==> src/rtl/icw_sequence_controller.sv <==
`default_nettype none
// ============================================================================
//  Module      : icw_sequence_controller
//  Description : Initialization command word (ICW1..ICW4) sequencer for an
//                8259-style interrupt controller. Captures the configuration
//                fields written during the init sequence, reports READY and
//                forwards odd-address writes made after init as OCW1 strobes.
//  Revision    : 1.0 - initial release
// ============================================================================
module icw_sequence_controller #(
   parameter int          NUM_IR           = 8,
   parameter logic [4:0]  ICW4_RESET_VALUE = 5'b00000
) (
   input  logic              clock,
   input  logic              reset,

   input  logic              write_initial_command_word_1,
   input  logic              write_odd_address,
   input  logic [7:0]        internal_data_bus,

   // ICW1 fields
   output logic              level_or_edge_triggered_config,
   output logic              single_or_cascade_config,
   output logic              call_address_interval_4_or_8_config,

   // ICW2 field
   output logic [4:0]        interrupt_vector_address,

   // ICW3 field
   output logic [NUM_IR-1:0] cascade_device_config,

   // ICW4 fields
   output logic              special_fully_nest_config,
   output logic              buffered_mode_config,
   output logic              buffered_master_or_slave_config,
   output logic              auto_eoi_config,
   output logic              u8086_or_mcs80_config,

   // Post-init operation and status
   output logic              write_operation_control_word_1,
   output logic              initialization_done,
   output logic [2:0]        init_state
);

   // ------------------------------------------------------------------------
   // State encoding
   // ------------------------------------------------------------------------
   localparam logic [2:0] S_IDLE      = 3'd0;
   localparam logic [2:0] S_WAIT_ICW2 = 3'd1;
   localparam logic [2:0] S_WAIT_ICW3 = 3'd2;
   localparam logic [2:0] S_WAIT_ICW4 = 3'd3;
   localparam logic [2:0] S_READY     = 3'd4;

   // ------------------------------------------------------------------------
   // Registers
   // ------------------------------------------------------------------------
   logic [2:0]        r_state;
   logic              r_ltim;       // ICW1 D3
   logic              r_adi;        // ICW1 D2
   logic              r_sngl;       // ICW1 D1
   logic              r_ic4;        // ICW1 D0, decides whether ICW4 follows
   logic [4:0]        r_vector;     // ICW2 D7..D3
   logic [NUM_IR-1:0] r_cascade;    // ICW3
   logic [4:0]        r_icw4;       // {SFNM,BUF,M/S,AEOI,uPM}
   logic              r_ocw1;

   // ------------------------------------------------------------------------
   // Decoded write qualifiers. ICW1 always wins, so an odd write that
   // coincides with it is dropped here once for every consumer below.
   // ------------------------------------------------------------------------
   logic       w_odd_write;
   logic       w_wr_icw2;
   logic       w_wr_icw3;
   logic       w_wr_icw4;
   logic       w_wr_ocw1;
   logic [2:0] w_next_state;

   assign w_odd_write = write_odd_address & ~write_initial_command_word_1;
   assign w_wr_icw2   = w_odd_write & (r_state == S_WAIT_ICW2);
   assign w_wr_icw3   = w_odd_write & (r_state == S_WAIT_ICW3);
   assign w_wr_icw4   = w_odd_write & (r_state == S_WAIT_ICW4);
   assign w_wr_ocw1   = w_odd_write & (r_state == S_READY);

   // Next-state selection; ICW1 restarts the sequence from any state
   always_comb begin
      w_next_state = r_state;
      if (write_initial_command_word_1) begin
         w_next_state = S_WAIT_ICW2;
      end else if (write_odd_address) begin
         case (r_state)
            S_WAIT_ICW2: begin
               if (!r_sngl)
                  w_next_state = S_WAIT_ICW3;
               else if (r_ic4)
                  w_next_state = S_WAIT_ICW4;
               else
                  w_next_state = S_READY;
            end
            S_WAIT_ICW3: begin
               if (r_ic4)
                  w_next_state = S_WAIT_ICW4;
               else
                  w_next_state = S_READY;
            end
            S_WAIT_ICW4: w_next_state = S_READY;
            S_READY:     w_next_state = S_READY;
            S_IDLE:      w_next_state = S_IDLE;
            default:     w_next_state = S_IDLE;
         endcase
      end
   end

   // State register
   always_ff @(posedge clock) begin
      if (reset)
         r_state <= S_IDLE;
      else
         r_state <= w_next_state;
   end

   // ICW1 fields: only loaded by ICW1 itself
   always_ff @(posedge clock) begin
      if (reset) begin
         r_ltim <= 1'b0;
         r_adi  <= 1'b0;
         r_sngl <= 1'b0;
         r_ic4  <= 1'b0;
      end else if (write_initial_command_word_1) begin
         r_ltim <= internal_data_bus[3];
         r_adi  <= internal_data_bus[2];
         r_sngl <= internal_data_bus[1];
         r_ic4  <= internal_data_bus[0];
      end
   end

   // ICW2 vector base: cleared by ICW1, loaded in WAIT_ICW2
   always_ff @(posedge clock) begin
      if (reset || write_initial_command_word_1)
         r_vector <= 5'd0;
      else if (w_wr_icw2)
         r_vector <= internal_data_bus[7:3];
   end

   // ICW3 cascade map: cleared by ICW1, loaded in WAIT_ICW3
   always_ff @(posedge clock) begin
      if (reset || write_initial_command_word_1)
         r_cascade <= '0;
      else if (w_wr_icw3)
         r_cascade <= internal_data_bus[NUM_IR-1:0];
   end

   // ICW4 mode bits: return to the reset value on ICW1, loaded in WAIT_ICW4
   always_ff @(posedge clock) begin
      if (reset || write_initial_command_word_1)
         r_icw4 <= ICW4_RESET_VALUE;
      else if (w_wr_icw4)
         r_icw4 <= internal_data_bus[4:0];
   end

   // OCW1 strobe: one cycle after an odd write accepted in READY
   always_ff @(posedge clock) begin
      if (reset)
         r_ocw1 <= 1'b0;
      else
         r_ocw1 <= w_wr_ocw1;
   end

   // ------------------------------------------------------------------------
   // Outputs
   // ------------------------------------------------------------------------
   assign level_or_edge_triggered_config      = r_ltim;
   assign call_address_interval_4_or_8_config = r_adi;
   assign single_or_cascade_config            = r_sngl;

   assign interrupt_vector_address            = r_vector;
   assign cascade_device_config               = r_cascade;

   assign special_fully_nest_config           = r_icw4[4];
   assign buffered_mode_config                = r_icw4[3];
   assign buffered_master_or_slave_config     = r_icw4[2];
   assign auto_eoi_config                     = r_icw4[1];
   assign u8086_or_mcs80_config               = r_icw4[0];

   assign write_operation_control_word_1      = r_ocw1;
   assign initialization_done                 = (r_state == S_READY);
   assign init_state                          = r_state;

endmodule
`default_nettype wire

==> config.mk <==
export PLATFORM = asap7
export DESIGN_NAME = icw_sequence_controller
export DESIGN_NICKNAME = d
export VERILOG_FILES = /design/src/rtl/icw_sequence_controller.sv
export SDC_FILE = /design/constraint.sdc
export NUM_CORES = 1
export LEC_CHECK = 0
export BUFFER_PORTS_ARGS = -buffer_cell BUFx2_ASAP7_75t_R
export CAP_MARGIN = 20
export CORE_ASPECT_RATIO = 1.1
export CORE_MARGIN = 1.2
export CORE_UTILIZATION = 46
export CORNER = TC
export CTS_CLUSTER_DIAMETER = 40
export DETAILED_ROUTE_END_ITERATION = 12
export GPL_TIMING_DRIVEN = 0
export PLACE_DENSITY = 0.83
export SLEW_MARGIN = 20
export SYNTH_ARGS = -nofsm -noshare
export SYNTH_HDL_FRONTEND = slang
export SYNTH_SLANG_ARGS = --single-unit
==> constraint.sdc <==
# times in ps, capacitances in fF
create_clock -name clock -period 220 [get_ports clock]
set_input_delay 22 -clock clock [delete_from_list [all_inputs] [get_ports clock]]
set_output_delay 22 -clock clock [all_outputs]
set_load 3 [all_outputs]
* After elaboration in Yosys (flattened, before gate mapping)
Cells that the tools add are included.
Widths: inputs -> output; s select.
** Word-level totals
- Register bits after elaboration :: 26
- Input port bits :: 12
- Output and inout bits :: 26
** Cells by class
- Equal/unequal tests :: 4
- Multiplexer cells :: 5
- Bitwise logic cells :: 6
- Reduce and logical (&&, ||, !) cells :: 4
** Operators by type and width (count)
- $pmux 3 s3 :: 1
- $eq 3x2->1 const B :: 2
- $mux 3 :: 2
- $and 1x1->1 :: 5
- $reduce_or 2->1 :: 2
- $eq 3x1->1 const B :: 1
- $eq 3x3->1 const B :: 1
- $mux 1 :: 2
- $reduce_bool 2->1 :: 1
- $logic_or 1x1->1 :: 1
- $not 1->1 :: 1

* Longest topological paths before layout
Gate-level depths: netlist of run 1.
- Word-level depth :: 5
- Depth in mapped cells :: 6

* Least setup slack after synthesis of run 1
No wires, ideal clock.
- Path type :: reg2reg
- Start point :: register r_state[0] (netlist: init_state[0])
- End point :: register r_cascade[5] (netlist: cascade_device_config[5])
- Setup time :: 20.1 ps
- Data arrival time :: 218.7 ps
- Required time :: 199.9 ps
- Slack :: -18.8 ps
- Stages on the path, launching flop included :: 7
- Buffers on the path :: 2
- Cells stage by stage :: DFFHQNx1 -> INVx4 -> OR5x1 -> BUFx6f -> BUFx12f -> NAND2x1 -> OA211x2
** On the way
- Cells in the longest elaborated chain, start to end :: 2
** Ends and longest elaborated chain
- start: declaration :: RTL line 57 : logic [2:0] r_state;
- start signal: assignment :: RTL line 118 : r_state <= w_next_state;
- $eq 3x2->1 :: RTL line 80 : assign w_wr_icw3 = w_odd_write & (r_state == S_WAIT_ICW3);
- $and 1x1->1 :: RTL line 80
- end signal: assignment :: RTL line 149 : r_cascade <= internal_data_bus[NUM_IR-1:0];
- end: declaration :: RTL line 63 : logic [NUM_IR-1:0] r_cascade;
Every way passes these cells.
A chain may end at the register's enable or synchronous reset.

* Worst setup path after layout of run 1
- Start point :: register r_state[0] (netlist: init_state[0])
- End point :: register r_cascade[3] (netlist: cascade_device_config[3])
Same word-level chain as after synthesis.

==> results.cfg, run 1 <==
[floorplan]
die-area_sq_um = 69.88
rows = 22
coreArea_sq_um = 33.36
dieWidth_microns = 8.080
fp.dieH_microns = 8.648
start_util_pct = 48.95
ioPinCount = 38

[critical_path]
criticalPathCategory = reg2reg
startpoint_type = register
path_depth = 6
critPathSlowestCell = DFFHQNx2
critPathCapture = cascade_device_config[3]$_SDFFE_PP0P_
cpMostUsedCell = BUFx6f
reg2reg_depth = 6
cp_slowest_stage_delay_ps = 76
crit_chain = INVx4 > OR5x1 > BUFx6f > BUFx6f > NAND2x1 > OA211x2
worstPathBufferInverterCount = 3
crit_fanout = 5
startpoint = init_state[0]$_SDFFE_PP0P_
required_ps = 259
cp-end-kind = register
arrival_ps = 265
path_delay_family = flip-flops
r2r-start = init_state[0]$_SDFFE_PP0P_
reg2reg_setup_slack_ps = -7
reg2reg_to = cascade_device_config[3]$_SDFFE_PP0P_

[synth]
avgSynthCellArea_sq_um = 0.1296
ys_warn_count = 1
synth.area.top_cells = DFFHQNx1 46%, OA211x2 16%, NAND2x1 12%, INVx1 7.0%, OA21x2 2.5%
synth_top_area_cell = DFFHQNx1
ys_seq_elements = 26
synth-seq-area-share_pct = 46.43
synth_top_cell_area_share_pct = 46.43
synthCells = 126
syn_area_sq_um = 16.33
synth_nets = 138
yosysUniqueCellTypes = 22

[cells_and_area]
fin_area_sq_um = 22.67
layout_common_cells = 51 x BUFx2, 26 x INVx1, 24 x DFFHQNx1
area_growth_pct = 38.84
fin_cells = 231
final_common_cell = BUFx2
drive_above_1_share_pct = 54.55
final_nets = 200
antenna-diode-count = 0

[clocking]
cts_tree = done
cts_inserted_buffers = 3
cts_max_path_buffers = 2
clkSinkCount = 26
h-tree-depth = 1
clk_pin_slew_ps = 42
clk_latency_ps = 49
clockRootBuffer = BUFx2

[timing]
rsz0062_at_grt = yes
slew_viol_final = 0
worst_pin_slew_ps = 69.50
setup_violations = 7
period_share_pct = 103.0
skew_ps = 4.555
final.min_clock_period_ps = 226.6
hold_violations = 0
finalWorstSetupSlack_ps = -6.631
fmax_mhz = 4412
slew_headroom_pct = 78.28
timing.hold.ws_ps = 4.169

[power_and_ir_drop]
ir_drop_uv = 7008
p_leak_nw = 23.80
powerDensity_mw_per_mm2 = 10570

[placed_design]
gp_congestion = 0.4791
portBuffers = 37
placed_cell_area_sq_um = 20.38
dp_hpwl_microns = 237.9
placedCellCount = 207

[routing]
drt-total-wl_microns = 310
firstDrtPassIters = 2
wire_per_inst_microns = 1.342
antenna_left = 0
vias = 1265
vias_per_cell = 5.476
drc = 0
drt-initial-drc-count = 13

[flow_run]
cap_violations = 0

[worst_hold_path]
hold_path_class = in2reg

[global_route]
grt_pass1_wl_microns = 493
grt_use_total_pct = 5.233
grt_max_degree = 15
grt_pass1_vias = 1182
grt_overflow = 0

[outcome]
violations = negative setup slack
status = finished with violations
-- power breakdown --
part	internal (W)	switching (W)	leakage, nW
Sequential	0.000142	0.00000319	5.84
Combinational	0.0000165	0.0000160	17.6
Clock	0.0000224	0.0000398	0.341
Total	0.000181	0.0000590	23.8
-- metrics by stage --
stage / util [%] / total power (W) / setup TNS [ps] / worst slack (ps)
after detailed placement: 61.10 / 0.0001779 / -93.68 / -22.03
after CTS: 66.00 / 0.0002384 / -35.28 / -6.147
after floorplan: - / 0.0001677 / -53.70 / -17.08
after global routing: 67.96 / 0.0002452 / -80.19 / -12.04
final: 67.96 / 0.0002397 / -38.46 / -6.631
after global placement: 61.10 / 0.0001774 / -67.39 / -20.38
-- kinds of logic after synthesis --
family | synth area share [%]
AO/OA/AOI/OAI | 20.54
buffers and inverters | 12.68
flip-flops | 46.43
AND/OR/NAND/NOR | 20.36
-- Yosys cell counts (all sizes together) --
library cell / number
OAI22: 1
NOR2: 2
NAND2: 22
OR5: 3
OA21: 4
AND2: 1
DFFHQN: 26
BUF: 6
OR3: 1
OR4: 3
INV: 29
OAI21: 1
OA211: 23
AND4: 1
AND3: 2
AND5: 1
-- registers in the layout, summed over array words and instances, names as in the netlist --
| signal | count |
|---|---|
| call_address_interval_4_or_8_config | 1 |
| cascade_device_config | 8 |
| init_state | 3 |
| interrupt_vector_address | 5 |
| level_or_edge_triggered_config | 1 |
| r_ic4 | 1 |
| r_icw4 | 5 |
| single_or_cascade_config | 1 |
| write_operation_control_word_1 | 1 |
-- per-layer routing --
metal	vias up	track usage (%)	routed length [microns]
M3	55	10.51	149
M6	0	0	0
M7	-	0	0
M5	0	2.124	16
M4	22	1.793	19
M1	540	-	-
M2	648	11.00	124
-- worst reg2reg max path: stages (launching register included) --
cell	delay [ps]
DFFHQNx2	76
INVx4	11
OR5x1	50
BUFx6f	24
BUFx6f	19
NAND2x1	9
OA211x2	27
-- worst min-delay path by stage --
| stage | start | to | slack, ps | cells past startpoint |
|---|---|---|---|---|
| floorplan | reset | init_state[0]$_SDFFE_PP0P_ | 17 | 1 |
| global placement | reset | init_state[0]$_SDFFE_PP0P_ | 41 | 2 |
| detailed placement | reset | init_state[0]$_SDFFE_PP0P_ | 41 | 2 |
| CTS | internal_data_bus[0] | r_icw4[0]$_SDFFE_PP0P_ | 0.7 | 2 |
| global route | internal_data_bus[3] | r_icw4[3]$_SDFFE_PP0P_ | 1 | 2 |
| finish | internal_data_bus[3] | cascade_device_config[3]$_SDFFE_PP0P_ | 4 | 2 |
-- repair_timing --
| action | CTS | global route |
|---|---|---|
| setup buffers | 7 | 2 |
| resized for setup | 2 | 4 |
| hold endpoints to repair | 7 | 9 |
| pin swaps | 6 | 2 |
| cloned | 1 | 0 |
| hold buffers | 6 | 4 |
| setup endpoints to repair | 18 | 11 |
-- area by class of cell --
| type | instances | area, sq um |
|---|---|---|
| Tap cell | 44 | 1.283 |
| Sequential cell | 26 | 7.611 |
| Clock buffer | 4 | 0.3353 |
| Timing Repair Buffer | 57 | 4.447 |
| Fill cell | 170 | 10.69 |
| Buffer | 6 | 0.8456 |
| Inverter | 29 | 1.356 |
| Multi-Input combinational cell | 65 | 6.794 |
Note: power is estimated with default switching activity, not from simulation.
==> run 2, diff against run 1 <==
--- a/config.mk
+++ b/config.mk
@@ -9,12 +9,12 @@
 export CAP_MARGIN = 20
 export CORE_ASPECT_RATIO = 1.1
 export CORE_MARGIN = 1.2
-export CORE_UTILIZATION = 46
+export CORE_UTILIZATION = 55
 export CORNER = TC
 export CTS_CLUSTER_DIAMETER = 40
 export DETAILED_ROUTE_END_ITERATION = 12
 export GPL_TIMING_DRIVEN = 0
-export PLACE_DENSITY = 0.83
+export PLACE_DENSITY = 0.91
 export SLEW_MARGIN = 20
 export SYNTH_ARGS = -nofsm -noshare
 export SYNTH_HDL_FRONTEND = slang
==> constraint.sdc (replaced) <==
# times in ps, capacitances in fF
create_clock -name clock -period 270 [get_ports clock]
set_input_delay 27 -clock clock [delete_from_list [all_inputs] [get_ports clock]]
set_output_delay 27 -clock clock [all_outputs]
set_load 3 [all_outputs]
==> results.cfg, run 2 (synthesis gave the netlist of run 1 again) <==
[routing]
top_layer = M5
vias = 1275
vias_per_cell = 5.986
wire_per_inst_microns = 1.432
drc = 0
wl_m3_microns = 150
wl_m4_microns = 31
firstDrtPassIters = 2
drt-initial-drc-count = 64
drt-total-wl_microns = 305
wirelength_m2_microns = 101
antenna_left = 0

[cells_and_area]
largest_register_ffs = 8
post-route-util_pct = 75.68
drive_above_1_share_pct = 48.55
final_common_cell = BUFx2
area_growth_pct = 28.39
final_nets = 186
fin_area_sq_um = 20.97
antenna-diode-count = 0
layout_common_cells = 49 x BUFx2, 26 x INVx1, 26 x DFFHQNx1
n_fill_cell = 148

[clocking]
clockRootBuffer = BUFx2
ctsHoldBuffers = 3
clk_latency_ps = 50
clkSinkCount = 26
h-tree-depth = 1
clk_pin_slew_ps = 42
cts_resized = 0
cts_tree = done
cts_setup_buffers = 0
cts_max_path_buffers = 2
cts_inserted_buffers = 3

[global_route]
grt_pass1_wl_microns = 510
grt_overflow = 0
grt_max_degree = 15
grt_pass1_vias = 1199
grt_use_total_pct = 6.215

[placed_design]
dp_hpwl_microns = 238.9
placed_cell_area_sq_um = 20.19
gp_congestion = 0.4922
portBuffers = 37

[timing]
final.min_clock_period_ps = 247.6
skew_ps = 4.200
fmax_mhz = 4039
slew_headroom_pct = 77.45
rsz0062_at_grt = no
setup_violations = 0
period_share_pct = 91.70
hold_violations = 0
final.setup.tns_ps = 0
slew_viol_final = 0
timing.hold.ws_ps = 4.833
worst_pin_slew_ps = 72.16

[flow_run]
cap_violations = 0

[critical_path]
criticalPathCategory = reg2reg
cp_slowest_stage_delay_ps = 84
cp-end-kind = register
arrival_ps = 287
path_delay_family = flip-flops
startpoint_type = register
crit_chain = INVx4 > OR5x1 > BUFx6f > BUFx12f > NAND2x1 > OA211x2
worstPathBufferInverterCount = 3
critPathSlowestCell = DFFHQNx1
crit_fanout = 10
required_ps = 309

[power_and_ir_drop]
powerDensity_mw_per_mm2 = 9167
p_leak_nw = 20.50
ir_drop_uv = 5829

[worst_hold_path]
hold_path_class = in2reg

[outcome]
status = complete, no violations

[floorplan]
rows = 20
start_util_pct = 58.95
die-area_sq_um = 61.63
ioPinCount = 38
fp.dieH_microns = 8.115
coreArea_sq_um = 27.70
dieWidth_microns = 7.595
run 2: cell count changes in the layout (fill, tap and decap cells not counted):
cell / before / now
BUFx2: 51 / 49
BUFx3: 8 / 1
BUFx4: 1 / 0
BUFx6f: 5 / 1
DFFHQNx1: 24 / 26
DFFHQNx2: 2 / 0
NAND2x1: 20 / 22
NAND2x2: 2 / 0
run 2: metal layers:
layer	vias up	GRT usage [%]
M7	-	0
M6	0	0
M5	0	3.167
M4	26	2.200
M3	86	12.71
M2	651	12.36
M1	512	-
run 2: worst paths after layout:
check	startpoint	to	cells past startpoint	slack, ps
max reg2reg	init_state[0]$_SDFFE_PP0P_	cascade_device_config[6]$_SDFFE_PP0P_	6	22
max	init_state[0]$_SDFFE_PP0P_	cascade_device_config[6]$_SDFFE_PP0P_	6	22
min reg2reg	cascade_device_config[6]$_SDFFE_PP0P_	cascade_device_config[6]$_SDFFE_PP0P_	2	81
min	internal_data_bus[4]	cascade_device_config[4]$_SDFFE_PP0P_	2	5
run 2: metrics by stage:
step	std cells	setup slack [ps]	total power (W)
after floorplan	126	31.22	0.0001365
after global placement	203	28.14	0.0001443
after detailed placement	203	26.75	0.0001449
after CTS	210	24.52	0.0001924
after global routing	213	13.69	0.0001985
final	213	22.42	0.0001922
run 2: final cells by class:
cell class              instances  area, sq um  area share, %
inverters                      29        1.356          6.467
plain buffers                   6       0.7144          3.408
well taps                      40        1.166          5.563
multi-input cells              65        6.678          31.85
flip-flops and latches         26        7.582          36.16
clock buffers                   4       0.3353          1.599
repair buffers                 43        3.135          14.95
run 2: power by group:
group          switching (W)  internal [W]  total (W)
combinational      0.0000122     0.0000107  0.0000229
clock              0.0000328     0.0000183  0.0000510
sequential        0.00000285      0.000115   0.000118
run 2: worst register-to-register path: stages, from the launching register on:
cell      delay (ps)
DFFHQNx1          84
INVx4             18
OR5x1             52
BUFx6f            26
BUFx12f           21
NAND2x1           10
OA211x2           27
==> run 3, diff against run 2 <==
--- a/config.mk
+++ b/config.mk
@@ -14,7 +14,7 @@
 export CTS_CLUSTER_DIAMETER = 40
 export DETAILED_ROUTE_END_ITERATION = 12
 export GPL_TIMING_DRIVEN = 0
-export PLACE_DENSITY = 0.91
+export PLACE_DENSITY = 0.84
 export SLEW_MARGIN = 20
 export SYNTH_ARGS = -nofsm -noshare
 export SYNTH_HDL_FRONTEND = slang
==> results.cfg, run 3 (synthesis gave the netlist of run 1 again) <==
[outcome]
status = complete, no violations

[power_and_ir_drop]
powerDensity_mw_per_mm2 = 9220
p_leak_nw = 20.37
ir_drop_uv = 4772

[cells_and_area]
fin_area_sq_um = 20.82
final_common_cell = BUFx2
largest_register_ffs = 8
area_growth_pct = 27.50
layout_common_cells = 47 x BUFx2, 26 x INVx1, 26 x DFFHQNx1
drive_above_1_share_pct = 47.95
final_nets = 184
antenna-diode-count = 0
fin_cells = 211

[timing]
fmax_mhz = 4048
slew_headroom_pct = 77.52
skew_ps = 4.618
final.setup.tns_ps = 0
rsz0062_at_grt = no
hold_violations = 0
final.min_clock_period_ps = 247.0
worst_pin_slew_ps = 71.94
setup_violations = 0
timing.hold.ws_ps = 3.267
period_share_pct = 91.49
slew_viol_final = 0

[critical_path]
crit_fanout = 10
required_ps = 309
criticalPathCategory = reg2reg
arrival_ps = 286
startpoint_type = register
cp-end-kind = register

[floorplan]
die-area_sq_um = 61.63
rows = 20
coreArea_sq_um = 27.70
ioPinCount = 38
start_util_pct = 58.95
dieWidth_microns = 7.595
fp.dieH_microns = 8.115

[routing]
vias = 1248
vias_per_cell = 5.915
drt-initial-drc-count = 38
wire_per_inst_microns = 1.445
drc = 0
drt-total-wl_microns = 305
antenna_left = 0
firstDrtPassIters = 4

[clocking]
clk_latency_ps = 50
cts_resized = 0
cts_inserted_buffers = 3
clk_pin_slew_ps = 43
cts_max_path_buffers = 2
cts_tree = done
clkSinkCount = 26
clockRootBuffer = BUFx2
h-tree-depth = 1

[placed_design]
placedCellCount = 203
dp_hpwl_microns = 232.5
placed_cell_area_sq_um = 20.19
portBuffers = 37
gp_congestion = 0.4824

[global_route]
grt_use_total_pct = 6.006
grt_pass1_vias = 1193
grt_overflow = 0
grt_pass1_wl_microns = 499
grt_max_degree = 15

[worst_hold_path]
hold_path_class = in2reg

[flow_run]
cap_violations = 0
==> run 3: cell types whose count changed in the layout (fill, tap and decap cells not counted), sizes merged <==
cell  before  now
BUF       53   51
==> run 3: path summary, 6_finish.rpt <==
kind / slack [ps] / endpoint / startpoint / depth (start not counted)
hold reg to reg: 82 / interrupt_vector_address[1]$_SDFFE_PP0P_ / interrupt_vector_address[1]$_SDFFE_PP0P_ / 2
hold / removal: 3 / cascade_device_config[5]$_SDFFE_PP0P_ / internal_data_bus[5] / 2
setup / recovery: 23 / cascade_device_config[6]$_SDFFE_PP0P_ / init_state[0]$_SDFFE_PP0P_ / 6
setup reg to reg: 23 / cascade_device_config[6]$_SDFFE_PP0P_ / init_state[0]$_SDFFE_PP0P_ / 6
==> run 3: metrics by stage <==
stage	worst slack, ps	power [W]	util (%)
2_1_floorplan	31.22	0.0001365	-
3_3_place_gp	28.19	0.0001444	72.89
3_5_place_dp	27.49	0.0001447	72.89
4_1_cts	24.23	0.0001916	74.89
5_1_grt	15.23	0.0001972	75.16
6_report	22.98	0.0001920	75.16
==> run 3: layout make-up <==
class / count / area, sq um
plain buffers: 6 / 0.7144
clock buffers: 4 / 0.3353
fillers: 156 / 6.882
inverters: 29 / 1.356
multi-input cells: 65 / 6.678
flip-flops and latches: 26 / 7.582
well taps: 40 / 1.166
repair buffers: 41 / 2.989
==> run 3: power breakdown <==
group / switching, W / internal (W) / total [W]
registers: 0.00000279 / 0.000115 / 0.000118
clock network: 0.0000331 / 0.0000183 / 0.0000514
logic: 0.0000120 / 0.0000104 / 0.0000224
==> run 3: metal layers <==
metal / global-route usage (%) / up-vias / wire length (microns)
M7: 0 / - / 0
M6: 0 / 0 / 0
M5: 2.763 / 0 / 22
M4: 2.200 / 23 / 27
M3: 11.75 / 86 / 139
M2: 12.77 / 631 / 115
M1: - / 508 / -
==> run 3: timing repair <==
action                    4_1_cts  5_1_grt
hold buffers                    3        1
setup buffers                   0        0
hold endpoints to repair        2        2
==> run 3: critical path, cell delays in order (launching register included) <==
cell      delay, ps
DFFHQNx1         82
INVx4            18
OR5x1            52
BUFx6f           26
BUFx12f          21
NAND2x1           9
OA211x2          27
